**src/rtl/bcd_seg_scan.sv**
```systemverilog
// bcd_seg_scan
//   Multiplexed 7-segment scan driver for a row of BCD digits. A load strobe
//   captures the packed digits and decimal points into shadow registers; a
//   prescaler then walks a one-hot digit enable across the row, presenting
//   the decoded segment pattern and decimal point of the enabled digit.
//
// Parameters
//   NDIG      number of digits, 1..8
//   SCAN_DIV  clock cycles each digit stays enabled, >= 1
//
// Ports
//   clk         rising-edge clock
//   rst         asynchronous active-low reset
//   bcd_in      packed BCD digits, [3:0] is digit 0 (least significant)
//   dp_in       decimal point per digit, bit i belongs to digit i
//   load        capture strobe for bcd_in / dp_in
//   an          one-hot digit enable, active-high
//   seg         segments a..g on seg[0]..seg[6], active-high
//   dp          decimal point of the enabled digit
//   frame_done  one-cycle pulse after each complete scan of all digits
//   err         sticky non-BCD flag, re-evaluated on every load
//
// Build option
//   SEG_LZB_EN  when defined, leading zeros (digits above 0 whose nibble and
//               all higher nibbles are zero) drive seg=0 while still scanned.
//
// Scan state
//   idx         | meaning
//   ------------+-----------------------------------------------
//   0           | least significant digit enabled
//   1..NDIG-2   | intermediate digit enabled
//   NDIG-1      | most significant digit; wrap to 0 ends a frame
module bcd_seg_scan #(
  parameter int NDIG     = 4,
  parameter int SCAN_DIV = 4
) (
  input  logic              clk,
  input  logic              rst,
  input  logic [4*NDIG-1:0] bcd_in,
  input  logic [NDIG-1:0]   dp_in,
  input  logic              load,
  output logic [NDIG-1:0]   an,
  output logic [6:0]        seg,
  output logic              dp,
  output logic              frame_done,
  output logic              err
);

  localparam int PW = (SCAN_DIV > 1) ? $clog2(SCAN_DIV) : 1;
  localparam int IW = (NDIG > 1) ? $clog2(NDIG) : 1;
  localparam logic [PW-1:0] PLAST = PW'(SCAN_DIV - 1);
  localparam logic [IW-1:0] ILAST = IW'(NDIG - 1);

  // current state
  logic [PW-1:0]     pcnt_q;
  logic [IW-1:0]     idx_q;
  logic [4*NDIG-1:0] shd_bcd_q;
  logic [NDIG-1:0]   shd_dp_q;
  logic              err_q;

  // next state
  logic [PW-1:0]     pcnt_d;
  logic [IW-1:0]     idx_d;
  logic [4*NDIG-1:0] shd_bcd_d;
  logic [NDIG-1:0]   shd_dp_d;
  logic              err_d;
  logic              frame_d;

  // next outputs
  logic [NDIG-1:0]   an_d;
  logic [6:0]        seg_d;
  logic              dp_d;
  logic [NDIG-1:0]   blank;

  function automatic logic [6:0] seg_decode(input logic [3:0] nib);
    logic [6:0] s;
    case (nib)
      4'd0:    s = 7'h3F;
      4'd1:    s = 7'h06;
      4'd2:    s = 7'h5B;
      4'd3:    s = 7'h4F;
      4'd4:    s = 7'h66;
      4'd5:    s = 7'h6D;
      4'd6:    s = 7'h7D;
      4'd7:    s = 7'h07;
      4'd8:    s = 7'h7F;
      4'd9:    s = 7'h6F;
      default: s = 7'h40;   // non-BCD shows a dash
    endcase
    return s;
  endfunction

  // ---------------------------------------------------------------------
  // State register (outputs are registered here too so an/seg/dp always
  // describe the idx held after the same edge)
  // ---------------------------------------------------------------------
  always_ff @(posedge clk or negedge rst) begin
    if (!rst) begin
      pcnt_q     <= '0;
      idx_q      <= '0;
      shd_bcd_q  <= '0;
      shd_dp_q   <= '0;
      err_q      <= 1'b0;
      an         <= '0;
      seg        <= '0;
      dp         <= 1'b0;
      frame_done <= 1'b0;
    end else begin
      pcnt_q     <= pcnt_d;
      idx_q      <= idx_d;
      shd_bcd_q  <= shd_bcd_d;
      shd_dp_q   <= shd_dp_d;
      err_q      <= err_d;
      an         <= an_d;
      seg        <= seg_d;
      dp         <= dp_d;
      frame_done <= frame_d;
    end
  end

  assign err = err_q;

  // ---------------------------------------------------------------------
  // Next-state logic: prescaler, digit index, shadow capture, error flag
  // ---------------------------------------------------------------------
  always_comb begin
    pcnt_d    = pcnt_q;
    idx_d     = idx_q;
    frame_d   = 1'b0;
    shd_bcd_d = shd_bcd_q;
    shd_dp_d  = shd_dp_q;
    err_d     = err_q;

    if (pcnt_q == PLAST) begin
      pcnt_d = '0;
      if (idx_q == ILAST) begin
        idx_d   = '0;
        frame_d = 1'b1;
      end else begin
        idx_d = idx_q + IW'(1);
      end
    end else begin
      pcnt_d = pcnt_q + PW'(1);
    end

    // load is independent of the scan: it only replaces the shadows, so a
    // load on an advance edge is seen by the newly enabled digit
    if (load) begin
      shd_bcd_d = bcd_in;
      shd_dp_d  = dp_in;
      err_d     = 1'b0;
      for (int i = 0; i < NDIG; i++) begin
        if (bcd_in[4*i +: 4] > 4'd9) err_d = 1'b1;
      end
    end
  end

  // ---------------------------------------------------------------------
  // Output logic: decode the next shadow nibble at the next index
  // ---------------------------------------------------------------------
`ifdef SEG_LZB_EN
  always_comb begin
    logic zero_run;
    zero_run = 1'b1;
    blank    = '0;
    // walk down from the most significant digit; digit 0 is never blanked
    for (int i = NDIG - 1; i >= 1; i--) begin
      zero_run = zero_run & (shd_bcd_d[4*i +: 4] == 4'd0);
      blank[i] = zero_run;
    end
  end
`else
  assign blank = '0;
`endif

  always_comb begin
    logic [3:0] nib;
    logic       blk;
    an_d = '0;
    nib  = 4'd0;
    blk  = 1'b0;
    dp_d = 1'b0;
    for (int i = 0; i < NDIG; i++) begin
      if (idx_d == IW'(i)) begin
        an_d[i] = 1'b1;
        nib     = shd_bcd_d[4*i +: 4];
        dp_d    = shd_dp_d[i];
        blk     = blank[i];
      end
    end
    seg_d = blk ? 7'h00 : seg_decode(nib);
  end

endmodule

```
**config.mk**
```make
export PLATFORM = ihp-sg13g2
export DESIGN_NAME = bcd_seg_scan
export DESIGN_NICKNAME = d
export VERILOG_FILES = /design/src/rtl/bcd_seg_scan.sv
export SDC_FILE = /design/constraint.sdc
export NUM_CORES = 1
export LEC_CHECK = 0
export BUFFER_PORTS_ARGS = -buffer_cell sg13g2_buf_2
export CAP_MARGIN = 20
export CORE_MARGIN = 25
export CORE_UTILIZATION = 57
export DETAILED_ROUTE_END_ITERATION = 8
export GPL_TIMING_DRIVEN = 0
export HOLD_SLACK_MARGIN = 0.05
export PLACE_DENSITY = 0.85
export SYNTH_ARGS = -nofsm -noshare
export SYNTH_HDL_FRONTEND = slang
export SYNTH_SLANG_ARGS = --single-unit
export TNS_END_PERCENT = 10
```
**constraint.sdc**
```tcl
create_clock -name clk -period 3.1 [get_ports clk]
set_input_delay 0.155 -clock clk [delete_from_list [all_inputs] [get_ports clk]]
set_output_delay 0.155 -clock clk [all_outputs]
set_load 0.02 [all_outputs]
```
==> results of run 1 <==
[synth_stat cells]
| master | n | area, um2 |
|---|---|---|
| nand4_1 | 2 | 21.8 |
| xnor2_1 | 2 | 29.0 |
| and2_1 | 5 | 45.4 |
| buf_8 | 1 | 23.6 |
| xor2_1 | 2 | 29.0 |
| a21oi_1 | 2 | 18.1 |
| buf_1 | 1 | 7.26 |
| buf_4 | 1 | 14.5 |
| and2_2 | 1 | 10.9 |
| a22oi_1 | 10 | 108 |
| nand3_1 | 1 | 9.07 |
| dfrbpq_1 | 38 | 1860 |
| mux2_1 | 15 | 272 |
| inv_1 | 2 | 10.9 |
| o21ai_1 | 6 | 54.4 |
| a221oi_1 | 3 | 43.5 |
| mux2_2 | 10 | 200 |
| nand2_1 | 5 | 36.3 |
| nand2_2 | 3 | 32.7 |
| a21o_1 | 3 | 38.1 |
| nor2b_1 | 2 | 18.1 |
| nor3_2 | 1 | 16.3 |
| nor2_1 | 1 | 7.26 |
[kinds of logic after synthesis]
kind of cell / count (synthesis) / synth area share (%)
xor+xnor: 4 / 2.00
mux: 25 / 16.2
simple gates: 21 / 6.80
compound gates: 24 / 9.03
buf+inv: 5 / 1.93
flops: 38 / 64.0
[placed cells by master, fill, tap and decap left out]
cell type   n
mux2_1     15
and2_1      5
nor2_1      1
mux2_2     10
o21ai_1     6
buf_4      10
buf_2      36
nand3_1     1
xor2_1      2
buf_1       8
xnor2_1     2
inv_1       4
nor2b_1     2
a22oi_1    10
a221oi_1    3
dfrbpq_1   38
and2_2      1
a21oi_1     2
nand2_1     5
nor3_2      1
a21o_1      3
nand2_2     3
buf_8       1
nand4_1     2
[final timing paths]
| check | start | slack (ps) | to |
|---|---|---|---|
| setup / recovery | pcnt_q[0] | 1620 | seg[0] |
| hold / removal | rst | 120 | shd_bcd_q[8] |
| setup reg to reg | pcnt_q[0] | 1620 | seg[0] |
| hold reg to reg | pcnt_q[0] | 270 | pcnt_q[0] |
| max in group asynchronous | rst | 2430 | idx_q[0] |
| min in group clk | bcd_in[4] | 150 | shd_bcd_q[4] |
[registers in the layout, indices dropped and copies added (netlist names)]
signal	flops
shd_bcd_q	16
shd_dp_q	4
dp	1
seg	7
an	4
frame_done	1
pcnt_q	2
err	1
idx_q	2
[per-stage QoR]
stage          setup WS, ps  instances  util [%]  hold WS (ps)
3_3_place_gp           1680        153      67.4           254
6_report               1620        171      71.4           117
5_1_grt                1540        171      71.4          93.7
3_5_place_dp           1500        160      68.4           262
2_1_floorplan          1840        117         -           244
4_1_cts                1650        171      71.4           110
[power by group through the flow]
stage,Sequential [mW],Clock (mW),Combinational [mW]
floorplan,0.720,0,0.0464
global placement,0.710,0,0.0929
detailed placement,0.712,0,0.0978
CTS,0.705,0.221,0.0994
global route,0.706,0.244,0.108
finish,0.705,0.214,0.0986
[metal layers]
| layer | global-route usage [%] | up-vias |
|---|---|---|
| Metal2 | 14.0 | 507 |
| Metal1 | - | 566 |
| Metal4 | 0.392 | 0 |
| Metal5 | 0 | - |
| Metal3 | 8.06 | 35 |
[cell type report]
type / instances / share of cell area (%)
clock buffer: 9 / 3.81
inverter: 2 / 0.318
timing repair buffer: 43 / 11.0
clock inverter: 2 / 0.318
sequential: 38 / 54.3
multi-input combinational: 74 / 28.9
buffer: 3 / 1.32
==> impl_results.md, run 1 <==
* Critical path type: flip-flop to flip-flop
* Max-fanout violation count at 0
* CTS buffer count at 9
* NetSw at 165 uW
* CP Capture Type: flip-flop
* Setup-failing EPs final at 0
* Port Buffers at 36
* Wire per inst at 30.8 um
* Clock sink count at 38
* Final Cell Area at 3430 um2
* Worst-skew pair later-pin latency at 220 ps
* Family with the most delay on the worst path: simple AND/OR/NAND/NOR gates
* Cell Area, Synth at 2910 um2
* Hold Crit Class: primary input to asynchronous set/reset pin
* Worst clock skew at 5.66 ps
* Root Driver: buf_4
* Crit path cell chain: and2_2, buf_8, mux2_2, a22oi_1, nand4_1, nor3_2, a221oi_1
* YS warnings at 1
* Critical Path RT at 3180 ps
* Rel. slew slack at 87.3%
* Final period util at 47.8%
* RSZ-0062 raised after global routing: no
* CTS clk-pin slew, worst paths at 40 ps
* Post-CTS setup buffer count at 0
* Final WL at 5.27 mm
* Post_cts resized at 0
* Clock power frac at 21.0%
* Metal2 Wirelength at 2.74 mm
* Metal4 WL at 277 um
* Total Neg Setup Slack at 0 ps
* Total power at 1.02 mW
* Sw Ratio at 16.3%
* Highest routed layer: Metal4
* Drt pass-1 iters at 4
* First-pass GRT wire length at 8.29 mm
* DR iter-0 viols at 78
* Critical path arrival at 1560 ps
* Worst path max stage delay at 330 ps
* DRT antenna net count at 0
* Vias/cell at 6.48
* Multi-input gate area at 991 um2
* CTS tree: done
* Cell variety after synth at 23
* Syn Inst Count at 117
* Slew Viols, Final at 0
* Synth Register Bits at 38
* Effective utilization at floorplan at 60.6%
* Total internal power at 852 uW
* Core area at 4800 um2
* Buf/Inv on CP at 1
* N_diodes at 0
* Final min period at 1480 ps
* Post-Syn Area per Cell at 24.9 um2
* CTS Hold Bufs at 0
* Die H at 121 um
* Share of cells above drive strength 1 at 36.3%
* Largest net degree at the start of global routing at 9
* Row cnt at 18
* Register area at 1860 um2
* Final nets at 194
* Final hold viol count at 0
* Power Dens Cells at 297 nW/um2
* Placer congestion estimate at 0.553
* Post-Syn Nets at 140
* Seq/Total Area, Yosys at 64.0%
* CP Max Fanout at 7
* Max-cap viol count at 0
* Die extent in x at 121 um
* Vias at 1108
* Die ar. at 14700 um2
* Global-route usage over all layers at 5.42%
* Drt drc at 0
* FILL cells at 194
* R2R depth at 7
* Grt ovf at 0
* Result of the run: finished, final reports clean
* Critical path launch point type: flip-flop
* Initial antenna violation count at 0
* DP HPWL at 4.05 mm
* CTS Buffer Depth at 2
* Area growth from synthesis to layout at 17.8%
* I/O Pins at 37
* VDD IR max at 2000 uV
* Leakage at 113 nW
* Critical path depth at 7
* Placed Area at 3290 um2
* CTS HTree Levels at 3
* Worst path slowest cell: nand4_1
* Metal3 wire length at 2.25 mm
* Vias in the first global route at 1199
* Actual slew at the worst max-slew pin at 319 ps
* Well-Tap Cells at 0
* Combinational cell fraction of total power at 9.7%
* Reg power frac at 69.3%
* Fmax at 0.675 GHz
No activity file was read; power rests on OpenSTA's default activity.
==> run 2, diff against run 1 <==
ABC_AREA = 1   (was unset)
CORE_UTILIZATION = 49   (was 57)
PLACE_DENSITY = 0.77   (was 0.85)
clock period = 1.24 ns   (was 3.1 ns; I/O delays follow)
==> impl_results.md, run 2 <==
* Placed Area at 3460 um2 (+5.3%)
* Violated checks: setup timing
* Vias/cell at 5.64 (-13%)
* Synth Flop Type: dfrbpq_1
* Final WS setup at -16.9 ps (-1640 ps)
* Share of cells above drive strength 1 at 30.3% (-5.9 points)
* Setup-failing EPs final at 4 (+4)
* CTS clk-pin slew, worst paths at 40 ps (about the same)
* Final min period at 1260 ps (-225 ps)
* DP HPWL at 4.45 mm (+9.8%)
* Root Driver: buf_4
* Most frequent cells in the layout: 36 x dfrbpq_1, 35 x buf_2, 23 x nand2_1, 20 x buf_1, 17 x mux2_1
* Placer congestion estimate at 0.504 (-8.9%)
* Fmax at 0.796 GHz (+18%)
* Final nets at 257 (+32%)
* Port Buffers at 35 (-2.8%)
* Clock sink count at 38 (unchanged)
* VDD IR max at 5400 uV (+170%)
* YS warnings at 1 (unchanged)
* Global-route usage over all layers at 5.09% (-0.33 points)
* DRT antenna net count at 0 (unchanged)
* Syn Inst Count at 156 (+33%)
* CTS HTree Levels at 3 (unchanged)
* RSZ-0062 raised after global routing: yes
* Actual slew at the worst max-slew pin at 269 ps (-49.9 ps)
* Well-Tap Cells at 0 (unchanged)
* Final WL at 5.79 mm (+9.9%)
* Rel. slew slack at 89.3% (+2.0 points)
* Die ar. at 16700 um2 (+13%)
* Critical path type: flip-flop to flip-flop
* First-pass GRT wire length at 8.99 mm (+8.5%)
* Largest net degree at the start of global routing at 9 (unchanged)
* CP Max Fanout at 5 (-2)
* Initial antenna violation count at 0 (unchanged)
* CTS Buffer Depth at 2 (unchanged)
* Die H at 129 um (+6.5%)
* Leakage at 155 nW (+37%)
* Worst clock skew at 3.40 ps (-2.26 ps)
* Total power at 2.57 mW (+150%)
* Largest register by flop count: shd_bcd_q
* Vias at 1320 (+19%)
* Top-count cell post-synth: dfrbpq_1
* CTS tree: done
* Row cnt at 20 (+2)
* Cell variety after synth at 22 (-4.3%)
* Drt drc at 0 (unchanged)
* Core area at 5950 um2 (+24%)
* Biggest regs: shd_bcd_q: 16 flops, seg: 7 flops
* Critical path launch point type: flip-flop
* Hold Crit Class: primary input to flip-flop
* Max reg flops at 16 (unchanged)
* Grt ovf at 0 (unchanged)
* CTS buffer count at 9 (unchanged)
* DR iter-0 viols at 134 (+72%)
* Critical Path RT at 1330 ps (-1850 ps)
* Post-synth top area share at 60.4% (-3.7 points)
* Post-Syn Nets at 179 (+28%)
* Max-cap viol count at 0 (unchanged)
* Final Cell Area at 3890 um2 (+14%)
* Seq/Total Area, Yosys at 60.4% (-3.7 points)
* Effective utilization at floorplan at 51.8% (-8.8 points)
* Synth area leader: dfrbpq_1
* Final hold viol count at 0 (unchanged)
* Result of the run: finished with violations
* N_diodes at 0 (unchanged)
* Vias in the first global route at 1419 (+18%)
* Max-fanout violation count at 0 (unchanged)
* Hold Slack at 67.3 ps (-50.1 ps)
* Worst-skew pair later-pin latency at 220 ps (about the same)
* I/O Pins at 37 (unchanged)
* Critical path arrival at 1350 ps (-210 ps)
* Drt pass-1 iters at 4 (unchanged)
* Final period util at 101% (+54 points)
* Power Dens Cells at 661 nW/um2 (+120%)
* Die extent in x at 129 um (+6.5%)
* Post-Syn Area per Cell at 19.8 um2 (-20%)
* CP Capture Type: flip-flop
* Synth Register Bits at 38 (unchanged)
* Cell Area, Synth at 3080 um2 (+6.1%)
* Slew Viols, Final at 0 (unchanged)
* Wire per inst at 24.7 um (-20%)
* Most common cell after layout, fill and taps aside: dfrbpq_1
* Most instantiated cells after synthesis: 38 x dfrbpq_1, 23 x nand2_1, 17 x mux2_1, 14 x inv_1
* Area growth from synthesis to layout at 26.2%
* Largest cells by area after synthesis: dfrbpq_1 60%, mux2_1 10%, nand2_1 5.4%, nor2_2 2.8%, nand3_1 2.6%
* Final design utilization at 65.4% (-6.0 points)
## run 2: cell type report
cell class / instances / area, um2
plain buffers: 3 / 70.8
clock buffers: 9 / 131
clock inverters: 2 / 10.9
fillers: 296 / 2060
inverters: 15 / 87.1
multi-input cells: 100 / 1070
flip-flops and latches: 38 / 1870
repair buffers: 67 / 657
## run 2: repair_timing
| action | 4_1_cts | 5_1_grt |
|---|---|---|
| gates cloned | 0 | 0 |
| hold endpoints to repair | 4 | 6 |
| setup buffers | 6 | 7 |
| endpoints found under the setup margin | 7 | 7 |
| resized for setup | 3 | 1 |
| hold buffers | 5 | 6 |
| pin swaps | 7 | 9 |
## run 2: cells by family after synthesis
logic type	Yosys count	share of synthesized area [%]
AND/OR/NAND/NOR	70	20.2
XOR/XNOR	2	0.941
multiplexers	17	10.0
flip-flops	38	60.4
buffers and inverters	18	5.12
AO/OA/AOI/OAI	11	3.41
## run 2: final timing paths
| kind | slack (ps) | depth (start not counted) | from | endpoint |
|---|---|---|---|---|
| worst max-delay path | -20 | 10 | pcnt_q[1] | seg[3] |
| worst min-delay path | 70 | 2 | bcd_in[4] | shd_bcd_q[4] |
| worst max register to register | -20 | 10 | pcnt_q[1] | seg[3] |
| worst min register to register | 320 | 2 | pcnt_q[0] | frame_done |
| max in group asynchronous | 780 | 3 | rst | frame_done |
| min in group asynchronous | 160 | 2 | rst | shd_dp_q[3] |
## run 2: metrics by stage
stage | TNS (ps) | std cells | setup slack [ps]
finish | -38.5 | 234 | -16.9
global route | -392 | 234 | -84.3
CTS | 0 | 221 | 9.40
detailed placement | -625 | 199 | -111
global placement | -9.45 | 191 | -9.45
floorplan | 0 | 156 | 138
## run 2: worst max-delay path, cell delays in order, from the launching register on
cell	delay [ps]
dfrbpq_2	200
nand3_1	170
nand2_2	100
nand2_2	100
buf_1	80
nand3_1	40
nand3_1	90
buf_4	100
nor2_1	100
nor2_1	70
a21oi_1	80
## run 2: power by group
group	internal, mW	switching (mW)
clock network	0.270	0.260
registers	1.75	0.0174
logic	0.140	0.141
## run 2: metal layers
metal   vias up  GRT usage (%)  wire length [um]
Metal4        0              0               103
Metal2      611           12.3              3010
Metal3       16           8.51              2680
Metal5        -              0                 0
Metal1      693              -                 -
==> run 3, diff against run 2 <==
RECOVER_POWER = 25   (was unset)
==> impl_results.md, run 3 (synthesis gave the netlist of run 2 again) <==
* Worst hold start: bcd_in[4]
* Most frequent cells in the layout: 36 x dfrbpq_1, 34 x buf_2, 23 x nand2_1, 21 x buf_1, 17 x mux2_1
* FILL cells at 296 (unchanged)
* Critical path arrival at 1350 ps (about the same)
* Leakage at 155 nW (about the same)
* Setup-failing EPs final at 4 (unchanged)
* Placer congestion estimate at 0.504 (unchanged)
* Global-route usage over all layers at 5.09% (unchanged)
* Final period util at 101% (about the same)
* I/O Pins at 37 (unchanged)
* Critical Path RT at 1330 ps (about the same)
* First-pass GRT wire length at 8.99 mm (unchanged)
* Die extent in x at 129 um (unchanged)
* Effective utilization at floorplan at 51.8% (unchanged)
* Largest register by flop count: shd_bcd_q
* CP Capture Type: flip-flop
* Vias in the first global route at 1419 (unchanged)
* VDD IR max at 5400 uV (about the same)
* DP HPWL at 4.45 mm (unchanged)
* Critical path launch point type: flip-flop
* FF-to-FF Start: pcnt_q[1]
* DRT antenna net count at 0 (unchanged)
* Drt pass-1 iters at 4 (unchanged)
* Row cnt at 20 (unchanged)
* Area growth from synthesis to layout at 26.2% (about the same)
* Final hold viol count at 0 (unchanged)
* Vias/cell at 5.64 (about the same)
* Violated checks: setup timing
* Share of cells above drive strength 1 at 29.9% (-0.43 points)
* Slew Viols, Final at 0 (unchanged)
* Max-fanout violation count at 0 (unchanged)
* Clock sink count at 38 (unchanged)
* Final min period at 1260 ps (+0.118 ps)
* CTS buffer count at 9 (unchanged)
* RSZ-0062 raised after global routing: yes
* Worst clock skew at 3.40 ps (-0.000240 ps)
* CTS Buffer Depth at 2 (unchanged)
* Root Driver: buf_4
* Most common cell after layout, fill and taps aside: dfrbpq_1
* CTS HTree Levels at 3 (unchanged)
* Final WS setup at -17.0 ps (-0.118 ps)
* N_diodes at 0 (unchanged)
* Final WL at 5.79 mm (about the same)
* Result of the run: finished with violations
* Placed Area at 3460 um2 (unchanged)
* Actual slew at the worst max-slew pin at 269 ps (+0.000238 ps)
* Hold Crit Class: primary input to flip-flop
* CTS clk-pin slew, worst paths at 40 ps (about the same)
* Worst R2R Setup Slack at -20 ps (about the same)
* Die H at 129 um (unchanged)
* Grt ovf at 0 (unchanged)
* Vias at 1319 (-0.076%)
* Rel. slew slack at 89.3% (unchanged)
* Initial antenna violation count at 0 (unchanged)
* DR iter-0 viols at 134 (unchanged)
* Die ar. at 16700 um2 (unchanged)
* Max-cap viol count at 0 (unchanged)
* Drt drc at 0 (unchanged)
* Wire per inst at 24.7 um (about the same)
* Largest net degree at the start of global routing at 9 (unchanged)
* Well-Tap Cells at 0 (unchanged)
* Worst-skew pair later-pin latency at 220 ps (about the same)
* Biggest regs: shd_bcd_q: 16 flops, seg: 7 flops
* CP Max Fanout at 5 (unchanged)
* Total power at 2.57 mW (about the same)
* Capturing point of the worst reg2reg path: seg[3]
* Hold EP: shd_bcd_q[4]
* Final Cell Area at 3890 um2 (about the same)
* Max reg flops at 16 (unchanged)
* Hold path depth at 2 (unchanged)
* Fmax at 0.796 GHz (about the same)
* Critical path type: flip-flop to flip-flop
* Port Buffers at 35 (unchanged)
* Final nets at 257 (unchanged)
* Core area at 5950 um2 (unchanged)
* Power Dens Cells at 661 nW/um2 (about the same)
* CTS tree: done
* R2R depth at 10 (unchanged)
run 3: how the worst max path moves through the flow:
stage                  end      start  depth (start not counted)  slack (ps)
floorplan           seg[1]  pcnt_q[0]                          9         140
global placement    seg[1]  pcnt_q[0]                         11          -9
detailed placement  seg[2]       load                          9        -110
CTS                 seg[1]  pcnt_q[1]                          9           9
global route        seg[1]  pcnt_q[1]                          9         -80
finish              seg[3]  pcnt_q[1]                         10         -20
run 3: per-layer routing:
layer	track usage [%]	vias up	wire length, um
Metal1	-	694	-
Metal4	0	0	86
Metal2	12.3	611	3030
Metal3	8.51	14	2680
Metal5	0	-	0
run 3: layout make-up:
type,instances,area [um2],area share [%]
buffer,3,70.8,1.82
clock buffer,9,131,3.36
clock inverter,2,10.9,0.280
inverter,15,87.1,2.24
multi-input combinational,100,1070,27.6
sequential,38,1870,47.9
timing repair buffer,67,655,16.8
run 3: metrics by stage:
stage               hold slack [ps]  cells  setup WS, ps  TNS, ps  utilization (%)
finish                         67.1    234         -17.0    -38.9             65.4
global route                   51.7    234         -84.3     -392             65.4
CTS                            51.6    221          9.40        0             62.7
detailed placement              256    199          -111     -625             58.1
global placement                255    191         -9.45    -9.45             57.2
floorplan                       159    156           138        0                -
run 3: worst max-delay path: stages (launching register included):
cell and delay [ps]:
dfrbpq_2 200, nand3_1 170, nand2_2 100, nand2_2 100
buf_1 80, nand3_1 40, nand3_1 90, buf_4 100
nor2_1 100, nor2_1 70, a21oi_1 80
run 3: timing repair:
| item | CTS | global route |
|---|---|---|
| hold buffers | 5 | 6 |
| pin swaps | 7 | 9 |
| setup buffers | 6 | 7 |
| endpoints found under the setup margin | 7 | 7 |
| gates resized for setup | 3 | 1 |
| endpoints found under the hold margin | 4 | 6 |
run 3: power breakdown:
part           switching (mW)  internal, mW
Combinational           0.141         0.140
Sequential             0.0174          1.75
Clock                   0.260         0.270
